`config.mk`:
```
export PLATFORM = asap7
export DESIGN_NAME = llc_pwm_gen_flat
export DESIGN_NICKNAME = d
export VERILOG_FILES = /design/src/rtl/llc_pkg.sv /design/src/rtl/llc_pwm_gen_if.sv /design/src/rtl/llc_period_shadow.sv /design/src/rtl/llc_pwm_gen.sv /design/src/flat_wrapper.sv
export SDC_FILE = /design/constraint.sdc
export NUM_CORES = 1
export LEC_CHECK = 0
export BUFFER_PORTS_ARGS = -buffer_cell BUFx2_ASAP7_75t_R
export CAP_MARGIN = 20
export CORE_MARGIN = 3
export CORE_UTILIZATION = 65
export CORNER = TC
export CTS_BUF_LIST = BUFx2_ASAP7_75t_R BUFx4_ASAP7_75t_R BUFx8_ASAP7_75t_R
export DETAILED_ROUTE_END_ITERATION = 12
export PLACE_DENSITY = 0.88
export REMOVE_ABC_BUFFERS = 1
export SETUP_SLACK_MARGIN = 50.0
export SLEW_MARGIN = 25
export SYNTH_ARGS = -nofsm -noshare
export SYNTH_HDL_FRONTEND = slang
export SYNTH_SLANG_ARGS = --single-unit
```
`constraint.sdc`:
```
# times in ps, capacitances in fF
create_clock -name clk_50mhz -period 920 [get_ports clk_50mhz]
set_clock_uncertainty 5 [all_clocks]
set_input_delay 46 -clock clk_50mhz [delete_from_list [all_inputs] [get_ports clk_50mhz]]
set_output_delay 46 -clock clk_50mhz [all_outputs]
set_load 1 [all_outputs]
```
`src/rtl/llc_pkg.sv`:
```
// Shared constants, state encoding and clamp helper for the LLC PWM generator.
// Optional soft-start ramp is enabled with LLC_PWM_SOFT_START_EN.
package llc_pkg;

  localparam logic [11:0] CNT_MIN     = 12'd416;
  localparam logic [11:0] CNT_MAX     = 12'd625;
  localparam logic [11:0] DEFAULT_CNT = 12'd520;
  localparam logic [11:0] SS_STEP     = 12'd16;
  localparam logic [7:0]  DEAD_CNT    = 8'd25;

  typedef enum logic [1:0] {
    ST_IDLE,
    ST_RUN,
    ST_DRAIN,
    ST_FAULT
  } llc_state_e;

  function automatic logic [11:0] clamp_cnt(
    input logic [11:0] c
  );
    if (c < CNT_MIN)
      return CNT_MIN;
    else if (c > CNT_MAX)
      return CNT_MAX;
    else
      return c;
  endfunction

endpackage

```
`src/rtl/llc_pwm_gen_if.sv`:
```
// Control/status bundle between the voltage loop and the LLC gate-drive block.
// master = loop/controller side, slave = llc_pwm_gen.
interface llc_pwm_gen_if;

  logic        en;
  logic        fault;
  logic [11:0] freq_cnt;
  logic        pwm_h;
  logic        pwm_l;
  logic        period_start;
  logic [11:0] period_cur;
  logic        fault_flag;

  modport master (
    output en,
    output fault,
    output freq_cnt,
    input  pwm_h,
    input  pwm_l,
    input  period_start,
    input  period_cur,
    input  fault_flag
  );

  modport slave (
    input  en,
    input  fault,
    input  freq_cnt,
    output pwm_h,
    output pwm_l,
    output period_start,
    output period_cur,
    output fault_flag
  );

endinterface

```
`src/rtl/llc_period_shadow.sv`:
```
// Period shadow register: clamps the command and loads it on start/wrap strobes.
// With LLC_PWM_SOFT_START_EN the first periods ramp down from CNT_MAX.
module llc_period_shadow
  import llc_pkg::*;
(
  input  logic        clk_50mhz,
  input  logic        rstn,
  input  logic        start,
  input  logic        wrap,
  input  logic [11:0] freq_cnt,
  output logic [11:0] p_nxt,
  output logic [11:0] p_cur
);

  logic [11:0] cmd;
  logic [11:0] p_q;
  logic [11:0] p_d;

  assign cmd   = clamp_cnt(freq_cnt);
  assign p_nxt = p_d;
  assign p_cur = p_q;

`ifdef LLC_PWM_SOFT_START_EN
  logic        ramp_q;
  logic        ramp_d;
  logic [11:0] step;

  assign step = p_q - SS_STEP;

  // Ramp only ever lowers P; a command at or above the next step ends it.
  always_comb begin
    p_d    = p_q;
    ramp_d = ramp_q;
    if (start) begin
      p_d    = CNT_MAX;
      ramp_d = (cmd < CNT_MAX);
    end else if (wrap) begin
      if (!ramp_q || step <= cmd) begin
        p_d    = cmd;
        ramp_d = 1'b0;
      end else begin
        p_d    = step;
      end
    end
  end

  always_ff @(posedge clk_50mhz or negedge rstn) begin
    if (!rstn)
      ramp_q <= 1'b0;
    else
      ramp_q <= ramp_d;
  end
`else
  always_comb begin
    p_d = p_q;
    if (start || wrap)
      p_d = cmd;
  end
`endif

  always_ff @(posedge clk_50mhz or negedge rstn) begin
    if (!rstn)
      p_q <= DEFAULT_CNT;
    else
      p_q <= p_d;
  end

endmodule

```
`src/rtl/llc_pwm_gen.sv`:
```
// Complementary half-bridge PWM with dead time, period strobe and fault latch.
// Soft-start ramp selectable with LLC_PWM_SOFT_START_EN.
module llc_pwm_gen
  import llc_pkg::*;
(
  input  logic          clk_50mhz,
  input  logic          rstn,
  llc_pwm_gen_if.slave  bus
);

  llc_state_e  state_q;
  llc_state_e  state_d;
  logic [11:0] cnt_q;
  logic [11:0] cnt_d;
  logic        start;
  logic        wrap;
  logic        last;
  logic [11:0] p_nxt;
  logic [11:0] p_cur;

  logic        act_d;
  logic [11:0] dead;
  logic [11:0] half;
  logic        h_d;
  logic        l_d;
  logic        ps_d;
  logic        flag_d;

  logic        h_q;
  logic        l_q;
  logic        ps_q;
  logic        flag_q;

  llc_period_shadow u_shadow (
    .clk_50mhz (clk_50mhz),
    .rstn      (rstn),
    .start     (start),
    .wrap      (wrap),
    .freq_cnt  (bus.freq_cnt),
    .p_nxt     (p_nxt),
    .p_cur     (p_cur)
  );

  assign last = (cnt_q == p_cur - 12'd1);

  always_comb begin
    state_d = state_q;
    cnt_d   = cnt_q;
    start   = 1'b0;
    wrap    = 1'b0;
    unique case (state_q)
      ST_IDLE: begin
        cnt_d = 12'd0;
        if (bus.fault) begin
          state_d = ST_FAULT;
        end else if (bus.en && !flag_q) begin
          state_d = ST_RUN;
          start   = 1'b1;
        end
      end
      ST_RUN, ST_DRAIN: begin
        if (bus.fault) begin
          state_d = ST_FAULT;
          cnt_d   = 12'd0;
        end else if (last) begin
          cnt_d = 12'd0;
          if (bus.en) begin
            state_d = ST_RUN;
            wrap    = 1'b1;
          end else begin
            state_d = ST_IDLE;
          end
        end else begin
          cnt_d   = cnt_q + 12'd1;
          state_d = bus.en ? ST_RUN : ST_DRAIN;
        end
      end
      ST_FAULT: begin
        cnt_d = 12'd0;
        if (!bus.en && !bus.fault)
          state_d = ST_IDLE;
      end
      default: begin
        state_d = ST_FAULT;
        cnt_d   = 12'd0;
      end
    endcase
  end

  // Outputs are decoded from next-state values so they line up with cnt_q.
  assign act_d  = (state_d == ST_RUN) || (state_d == ST_DRAIN);
  assign dead   = {4'd0, DEAD_CNT};
  assign half   = p_nxt >> 1;
  assign h_d    = act_d && (cnt_d >= dead) && (cnt_d < half);
  assign l_d    = act_d && (cnt_d >= half + dead) && (cnt_d < p_nxt);
  assign ps_d   = (state_d == ST_RUN) && (cnt_d == 12'd0);
  assign flag_d = (state_d == ST_FAULT);

  always_ff @(posedge clk_50mhz or negedge rstn) begin
    if (!rstn) begin
      state_q <= ST_IDLE;
      cnt_q   <= 12'd0;
      h_q     <= 1'b0;
      l_q     <= 1'b0;
      ps_q    <= 1'b0;
      flag_q  <= 1'b0;
    end else begin
      state_q <= state_d;
      cnt_q   <= cnt_d;
      h_q     <= h_d;
      l_q     <= l_d;
      ps_q    <= ps_d;
      flag_q  <= flag_d;
    end
  end

  assign bus.pwm_h        = h_q;
  assign bus.pwm_l        = l_q;
  assign bus.period_start = ps_q;
  assign bus.period_cur   = p_cur;
  assign bus.fault_flag   = flag_q;

endmodule

```
`src/flat_wrapper.sv`:
```
// flat-port wrapper written by rule: the top's interface ports become plain ports
module llc_pwm_gen_flat import llc_pkg::*;
  (clk_50mhz, rstn, bus_en, bus_fault, bus_freq_cnt, bus_pwm_h, bus_pwm_l, bus_period_start, bus_period_cur, bus_fault_flag);
  llc_pwm_gen_if bus_i ();
  input  logic clk_50mhz;
  input  logic rstn;
  input wire logic [$bits(bus_i.en)-1:0] bus_en;
  input wire logic [$bits(bus_i.fault)-1:0] bus_fault;
  input wire logic [$bits(bus_i.freq_cnt)-1:0] bus_freq_cnt;
  output wire logic [$bits(bus_i.pwm_h)-1:0] bus_pwm_h;
  output wire logic [$bits(bus_i.pwm_l)-1:0] bus_pwm_l;
  output wire logic [$bits(bus_i.period_start)-1:0] bus_period_start;
  output wire logic [$bits(bus_i.period_cur)-1:0] bus_period_cur;
  output wire logic [$bits(bus_i.fault_flag)-1:0] bus_fault_flag;
  assign bus_i.en = bus_en;
  assign bus_i.fault = bus_fault;
  assign bus_i.freq_cnt = bus_freq_cnt;
  assign bus_pwm_h = bus_i.pwm_h;
  assign bus_pwm_l = bus_i.pwm_l;
  assign bus_period_start = bus_i.period_start;
  assign bus_period_cur = bus_i.period_cur;
  assign bus_fault_flag = bus_i.fault_flag;
  llc_pwm_gen u_core (.clk_50mhz(clk_50mhz), .rstn(rstn), .bus(bus_i));
endmodule
```
==> out/summary.txt, run 1 <==
Final Hold Fails: 0
Fmax: 1.487 GHz
Post-cts sizing count: 0
Register area share after synthesis: 26.89%
Hold Crit Class: input pin to async pin
Util after Layout: 76.45%
Setup Viol. Count Final: 0
Max Transition Viols Final: 0
Ys async rst share: 100.0%
Number of global-route vias before repair: 3032
Mapped Cells: 342
Lkg Pwr: 34.86 nW
Avg Cell Area, Syn: 0.1237 sq um
Ys Warns: 1
Main combinational cell family by area after synthesis: simple AND/OR/NAND/NOR gates
Fill cells: 325
GRT Util Overall: 5.521%
CP Launch Type: flop
Worst slew margin: 53.75%
Hpwl dp: 723.9 um
FF/Latch Area: 11.37 sq um
Setup_tns: 0 ps
Post-layout minimum cycle time: 672.4 ps
Unique masters post-synth: 39
CTS max path bufs: 2
Total CTS buffers: 5
Wire length per cell: 2.075 um
Clk pin slew, worst setup/hold paths: 32 ps
Area grow syn2layout: 9.203%
M4 routed WL: 135 um
Largest net degree at the start of global routing: 31
CP arrival: 719 ps
Routed Antenna Nets: 0
# hold bufs at CTS: 0
Most frequent cells in the layout: INVx1 (44), BUFx2 (36), AO21x1 (30), DFFASRHQNx1 (30), TIEHIx1 (30)
Worst-Margin Slew: 148.0 ps
CP Max Fanout: 10
GRT Residual Overflow: 0
Initial core utilization: 70.00%
DRT Wirelength: 917 um
Area share of the largest cell type after synthesis: 26.89%
First-pass GRT wire length: 1437 um
Peak supply drop: 0.6635 mV
Post-CTS setup buffer count: 0
Most common cell after layout, fill and taps aside: INVx1
M2 wire length: 313 um
DP Cell Count: 434
Footprint of the multi-input gates: 27.00 sq um
CP endpoint kind: flop
DR vias/cell: 7.412
Outcome: completed
Cell Pwr Density: 2619 nW/um^2
Post-synthesis register bit count: 30
Maxcap violations: 0
Layout Cells excl Fill: 442
RSZ-0062 raised after global routing: false
Root Driver: BUFx2
XOR/XNOR Fraction of Synth Area: 8.790%
Final period utilization: 73.09%
DRC: 0
Synth Cell Area: 42.30 sq um
Row count: 28
H-tree level count: 2
Design Power: 0.1210 mW
Leading area contributor after synthesis: DFFASRHQNx1
Number of clock sinks: 30
Die H: 14.07 um
Top layer in use: M5
Worst EP required: 967 ps
Compound-Gate Fraction of Synth Area: 22.75%
Die area: 197.9 sq um
CTS tree: built
Share of cells above drive strength 1: 31.87%
Core Footprint: 60.42 sq um
Drt first-iter violations: 98
DR vias: 3276
Synth top area cells: DFFASRHQNx1 (27%), AO21x1 (6.2%), XNOR2x2 (6.1%)
M3 WL: 433 um
ANT cells: 0
Simple-Gate Fraction of Synth Area: 28.58%
Post-synthesis adder-cell area fraction: 3.723%
Final nets: 401
Kind of critical path: flop to flop
Port bufs: 31
Hold slack: 5.985 ps
DR pass1 iterations: 4
Io pins: 32
Routability cong.: 0.5869
Die X: 14.07 um
Skew-Pair Late Insertion Delay: 52 ps
Primary FF master, synth: DFFASRHQNx1
==> worst paths after layout <==
check	start	to	slack [ps]	cells after the start
worst min-delay path	rstn	u_core.u_shadow.p_cur[6]$_DFF_PN0_	6	1
worst max-delay path	u_core.u_shadow.p_cur[5]$_DFF_PN0_	u_core.bus.pwm_l$_DFF_PN0_	248	14
max in group asynchronous	rstn	u_core.u_shadow.p_cur[3]$_DFF_PN1_	831	1
worst max register to register	u_core.u_shadow.p_cur[5]$_DFF_PN0_	u_core.bus.pwm_l$_DFF_PN0_	248	14
worst min register to register	u_core.cnt_q[2]$_DFF_PN0_	u_core.cnt_q[2]$_DFF_PN0_	85	2
min in group clk_50mhz	bus_fault	u_core.bus.fault_flag$_DFF_PN0_	16	2
==> critical path: stages, from the launching register on <==
cell and delay [ps]:
DFFASRHQNx1 93, AND5x1 58, AND5x1 45, XNOR2x2 38, OR5x1 49, OR3x1 56
AO21x1 36, AO22x1 46, AND3x2 36, OR4x1 44, OR2x2 31, OR3x1 30
AO222x2 41, AO21x1 22, OA211x2 36
==> sequential cells by signal, summed over array words and instances (netlist names) <==
signal                   count
u_core.bus.pwm_h             1
u_core.bus.period_start      1
u_core.bus.pwm_l             1
u_core.u_shadow.p_cur       12
u_core.state_q               2
u_core.bus.fault_flag        1
u_core.cnt_q                12
==> Yosys cell counts (7+ instances only) <==
library cell	n
OA21x2	7
AO21x1	30
AND2x2	13
OAI21x1	7
DFFASRHQNx1	30
OR4x1	12
NOR2x1	11
NAND2x1	19
XNOR2x2	16
OR2x2	11
AND4x1	7
MAJx2	12
INVx1	44
OR3x1	19
OA211x2	11
AND3x1	17
BUFx2	18
==> layer usage <==
metal	track usage [%]	up-vias
M7	0	-
M6	0	0
M5	1.750	0
M4	2.204	22
M3	10.87	240
M2	11.98	1760
M1	-	1254
==> power by group <==
group	total (mW)	internal (mW)	switching, mW
clock	0.0245	0.0100	0.0145
combinational	0.0573	0.0282	0.0291
sequential	0.0392	0.0322	0.00694
total	0.121	0.0704	0.0505
==> metrics by stage <==
step | worst slack [ps] | area, sq um
floorplan | 281.0 | 41.61
global placement | 261.9 | 45.50
detailed placement | 254.6 | 45.50
CTS | 252.4 | 46.19
global route | 232.5 | 46.19
finish | 247.6 | 46.19
==> kinds of logic after synthesis <==
logic type | count (synthesis)
AO/OA/AOI/OAI | 82
XOR/XNOR | 23
adder cells (fa/ha/maj) | 12
buffers and inverters | 68
flip-flops | 30
other | 1
AND/OR/NAND/NOR | 126
==> cell type report <==
| class | instances | share of cell area, % |
|---|---|---|
| Inverter | 44 | 4.167 |
| Clock buffer | 6 | 1.168 |
| Sequential cell | 30 | 24.62 |
| Clock inverter | 2 | 0.3157 |
| Tap cell | 56 | 3.535 |
| Timing Repair Buffer | 31 | 4.893 |
| Tie cell | 30 | 2.841 |
| Multi-Input combinational cell | 243 | 58.46 |
(Power assumes the default switching activity.)
==> run 2: changes to the inputs <==
Settings changed: CORE_UTILIZATION 65 to 61, PLACE_DENSITY 0.88 to 0.83.
Clock period 920 ps to 630 ps, I/O delays scaled along.
==> run 2 against run 1 <==
Effect of this change:
- final area up 9.3%
- count of clock-buffer cells in the layout is the same
- setup slack got worse by 210 ps
- global-route usage barely moved
- total power grew 59%
- via count increased by 7.3%
- register-to-register slack got worse by 210 ps
- fmax up 13%
- critical endpoint unchanged
==> out/summary.txt, run 2 (same netlist as run 1, synthesis figures left out) <==
Hold Crit Class: input pin to flop
Routed Antenna Nets: 0 (unchanged)
Row count: 29 (+3.6%)
Launch point of the worst reg-to-reg path: u_core.u_shadow.p_cur[4]$_DFF_PN0_
H-tree level count: 2 (unchanged)
Die X: 14.33 um (+1.8%)
CP endpoint kind: flop
Max Transition Viols Final: 0 (unchanged)
Final period utilization: 94.37% (+21 points)
R2R cell count: 15 (+1)
Drt first-iter violations: 75 (-23%)
Most common cell after layout, fill and taps aside: INVx1
Setup_tns: 0 ps (unchanged)
CTS max path bufs: 2 (unchanged)
Post-route setup slack: 35.44 ps (-212.2 ps)
DR vias/cell: 7.354 (-0.79%)
Setup slack, reg-to-reg: 35 ps (-212 ps)
Cell Pwr Density: 3810 nW/um^2 (+45%)
DRC: 0 (unchanged)
First-pass GRT wire length: 1524 um (+6.1%)
Peak supply drop: 1.148 mV (+73%)
Wire length per cell: 2.056 um (-0.88%)
Design Power: 0.1924 mW (+59%)
Final nets: 435 (+8.5%)
Dpl ws: 16.34 ps (-238.3 ps)
Hold slack: 3.074 ps (-2.912 ps)
GRT Residual Overflow: 0 (unchanged)
Kind of critical path: flop to flop
Io pins: 32 (unchanged)
Largest net degree at the start of global routing: 31 (unchanged)
CP arrival: 638 ps (-81 ps)
Worst reg2reg path endpoint: u_core.bus.pwm_l$_DFF_PN0_
ANT cells: 0 (unchanged)
DR vias: 3515 (+7.3%)
M2 wire length: 325 um (+3.8%)
Number of clock sinks: 30 (unchanged)
Worst setup endpoint: u_core.bus.pwm_l$_DFF_PN0_
Post-layout minimum cycle time: 594.6 ps (-77.84 ps)
Routability cong.: 0.5867 (about the same)
Final Hold Fails: 0 (unchanged)
Hpwl dp: 739.7 um (+2.2%)
Worst-Margin Slew: 141.1 ps (-6.945 ps)
Worst slew margin: 55.92% (+2.2 points)
Outcome: completed
Layout Cells excl Fill: 478 (+8.1%)
DP Cell Count: 449 (+3.5%)
Hold Path Depth: 2
CP Max Fanout: 6 (-4)
Share of cells above drive strength 1: 39.29% (+7.4 points)
CP Launch Type: flop
RSZ-0062 raised after global routing: true
CTS tree: built
Port bufs: 31 (unchanged)
Core Footprint: 64.69 sq um (+7.1%)
Die H: 14.33 um (+1.8%)
Skew-Pair Late Insertion Delay: 52 ps (about the same)
Maxcap violations: 0 (unchanged)
Lkg Pwr: 41.34 nW (+19%)
Clk pin slew, worst setup/hold paths: 30 ps (-2 ps)
Fmax: 1.682 GHz (+13%)
DRT Wirelength: 983 um (+7.2%)
Initial core utilization: 65.38% (-4.6 points)
Root Driver: BUFx2
Total CTS buffers: 5 (unchanged)
GRT Util Overall: 5.526% (about the same)
M3 WL: 468 um (+8.1%)
Most frequent cells in the layout: INVx1 (44), BUFx2 (38), DFFASRHQNx1 (30), TIEHIx1 (30), AO21x1 (28)
Worst EP required: 673 ps (-293 ps)
Die area: 205.2 sq um (+3.7%)
DR pass1 iterations: 4 (unchanged)
M4 routed WL: 134 um (-0.74%)
Area grow syn2layout: 19.37%
Number of global-route vias before repair: 3110 (+2.6%)
Setup Viol. Count Final: 0 (unchanged)
Critical Path Start: u_core.u_shadow.p_cur[4]$_DFF_PN0_
[run 2: critical path, cell delays in order, from the launching register on]
cell and delay, ps:
DFFASRHQNx1 68, BUFx3 31, XNOR2x1 25, OR5x1 42
OA211x2 36, OR4x2 45, OR3x2 47, AO21x1 30
AO22x2 30, AND3x4 27, OR4x1 42, OR2x2 31
OR3x1 30, AO222x2 41, AO21x1 22, OA211x2 36
[run 2: report_power, final]
part / total [mW] / switching (mW) / internal (mW)
Clock: 0.0348 / 0.0203 / 0.0145
Sequential: 0.0532 / 0.00614 / 0.0470
Combinational: 0.104 / 0.0512 / 0.0532
Total: 0.192 / 0.0776 / 0.115
[run 2: worst min path at each step]
stage / start / endpoint / slack [ps]
2_1_floorplan: rstn / u_core.u_shadow.p_cur[3]$_DFF_PN1_ / -0.2
3_3_place_gp: rstn / u_core.bus.period_start$_DFF_PN0_ / 53
3_5_place_dp: rstn / u_core.bus.period_start$_DFF_PN0_ / 55
4_1_cts: bus_fault / u_core.bus.fault_flag$_DFF_PN0_ / 0.4
5_1_grt: bus_en / u_core.bus.fault_flag$_DFF_PN0_ / 0.9
6_report: bus_en / u_core.bus.fault_flag$_DFF_PN0_ / 3
[run 2: timing repair]
item                                   in CTS  in global routing
setup endpoints to repair                   2                  2
endpoints found under the hold margin      28                  1
setup buffers                              11                  7
gates cloned                                1                  0
resized for setup                           9                  4
hold buffers                                1                  1
pin swaps                                  11                 11
[run 2: metrics by stage]
step | instance area, sq um | util (%)
CTS | 49.30 | 76.20
global route | 50.49 | 78.05
floorplan | 41.61 | -
finish | 50.49 | 78.05
detailed placement | 46.70 | 72.19
global placement | 46.70 | 72.19
[run 2: layout make-up]
cell class,count,area (sq um)
tie cells,30,1.312
clock inverters,2,0.1458
clock buffers,6,0.5395
repair buffers,64,5.351
inverters,44,1.925
well taps,58,1.691
multi-input cells,244,28.15
fillers,330,14.20
flip-flops and latches,30,11.37
[run 2: per-layer routing]
layer | part of all wire, % | vias to the layer above | global-route usage [%]
M1 | - | 1326 | -
M2 | 33 | 1875 | 12.41
M3 | 48 | 280 | 10.61
M4 | 14 | 34 | 1.250
M5 | 5.6 | 0 | 2.519
M6 | 0 | 0 | 0
M7 | 0 | - | 0
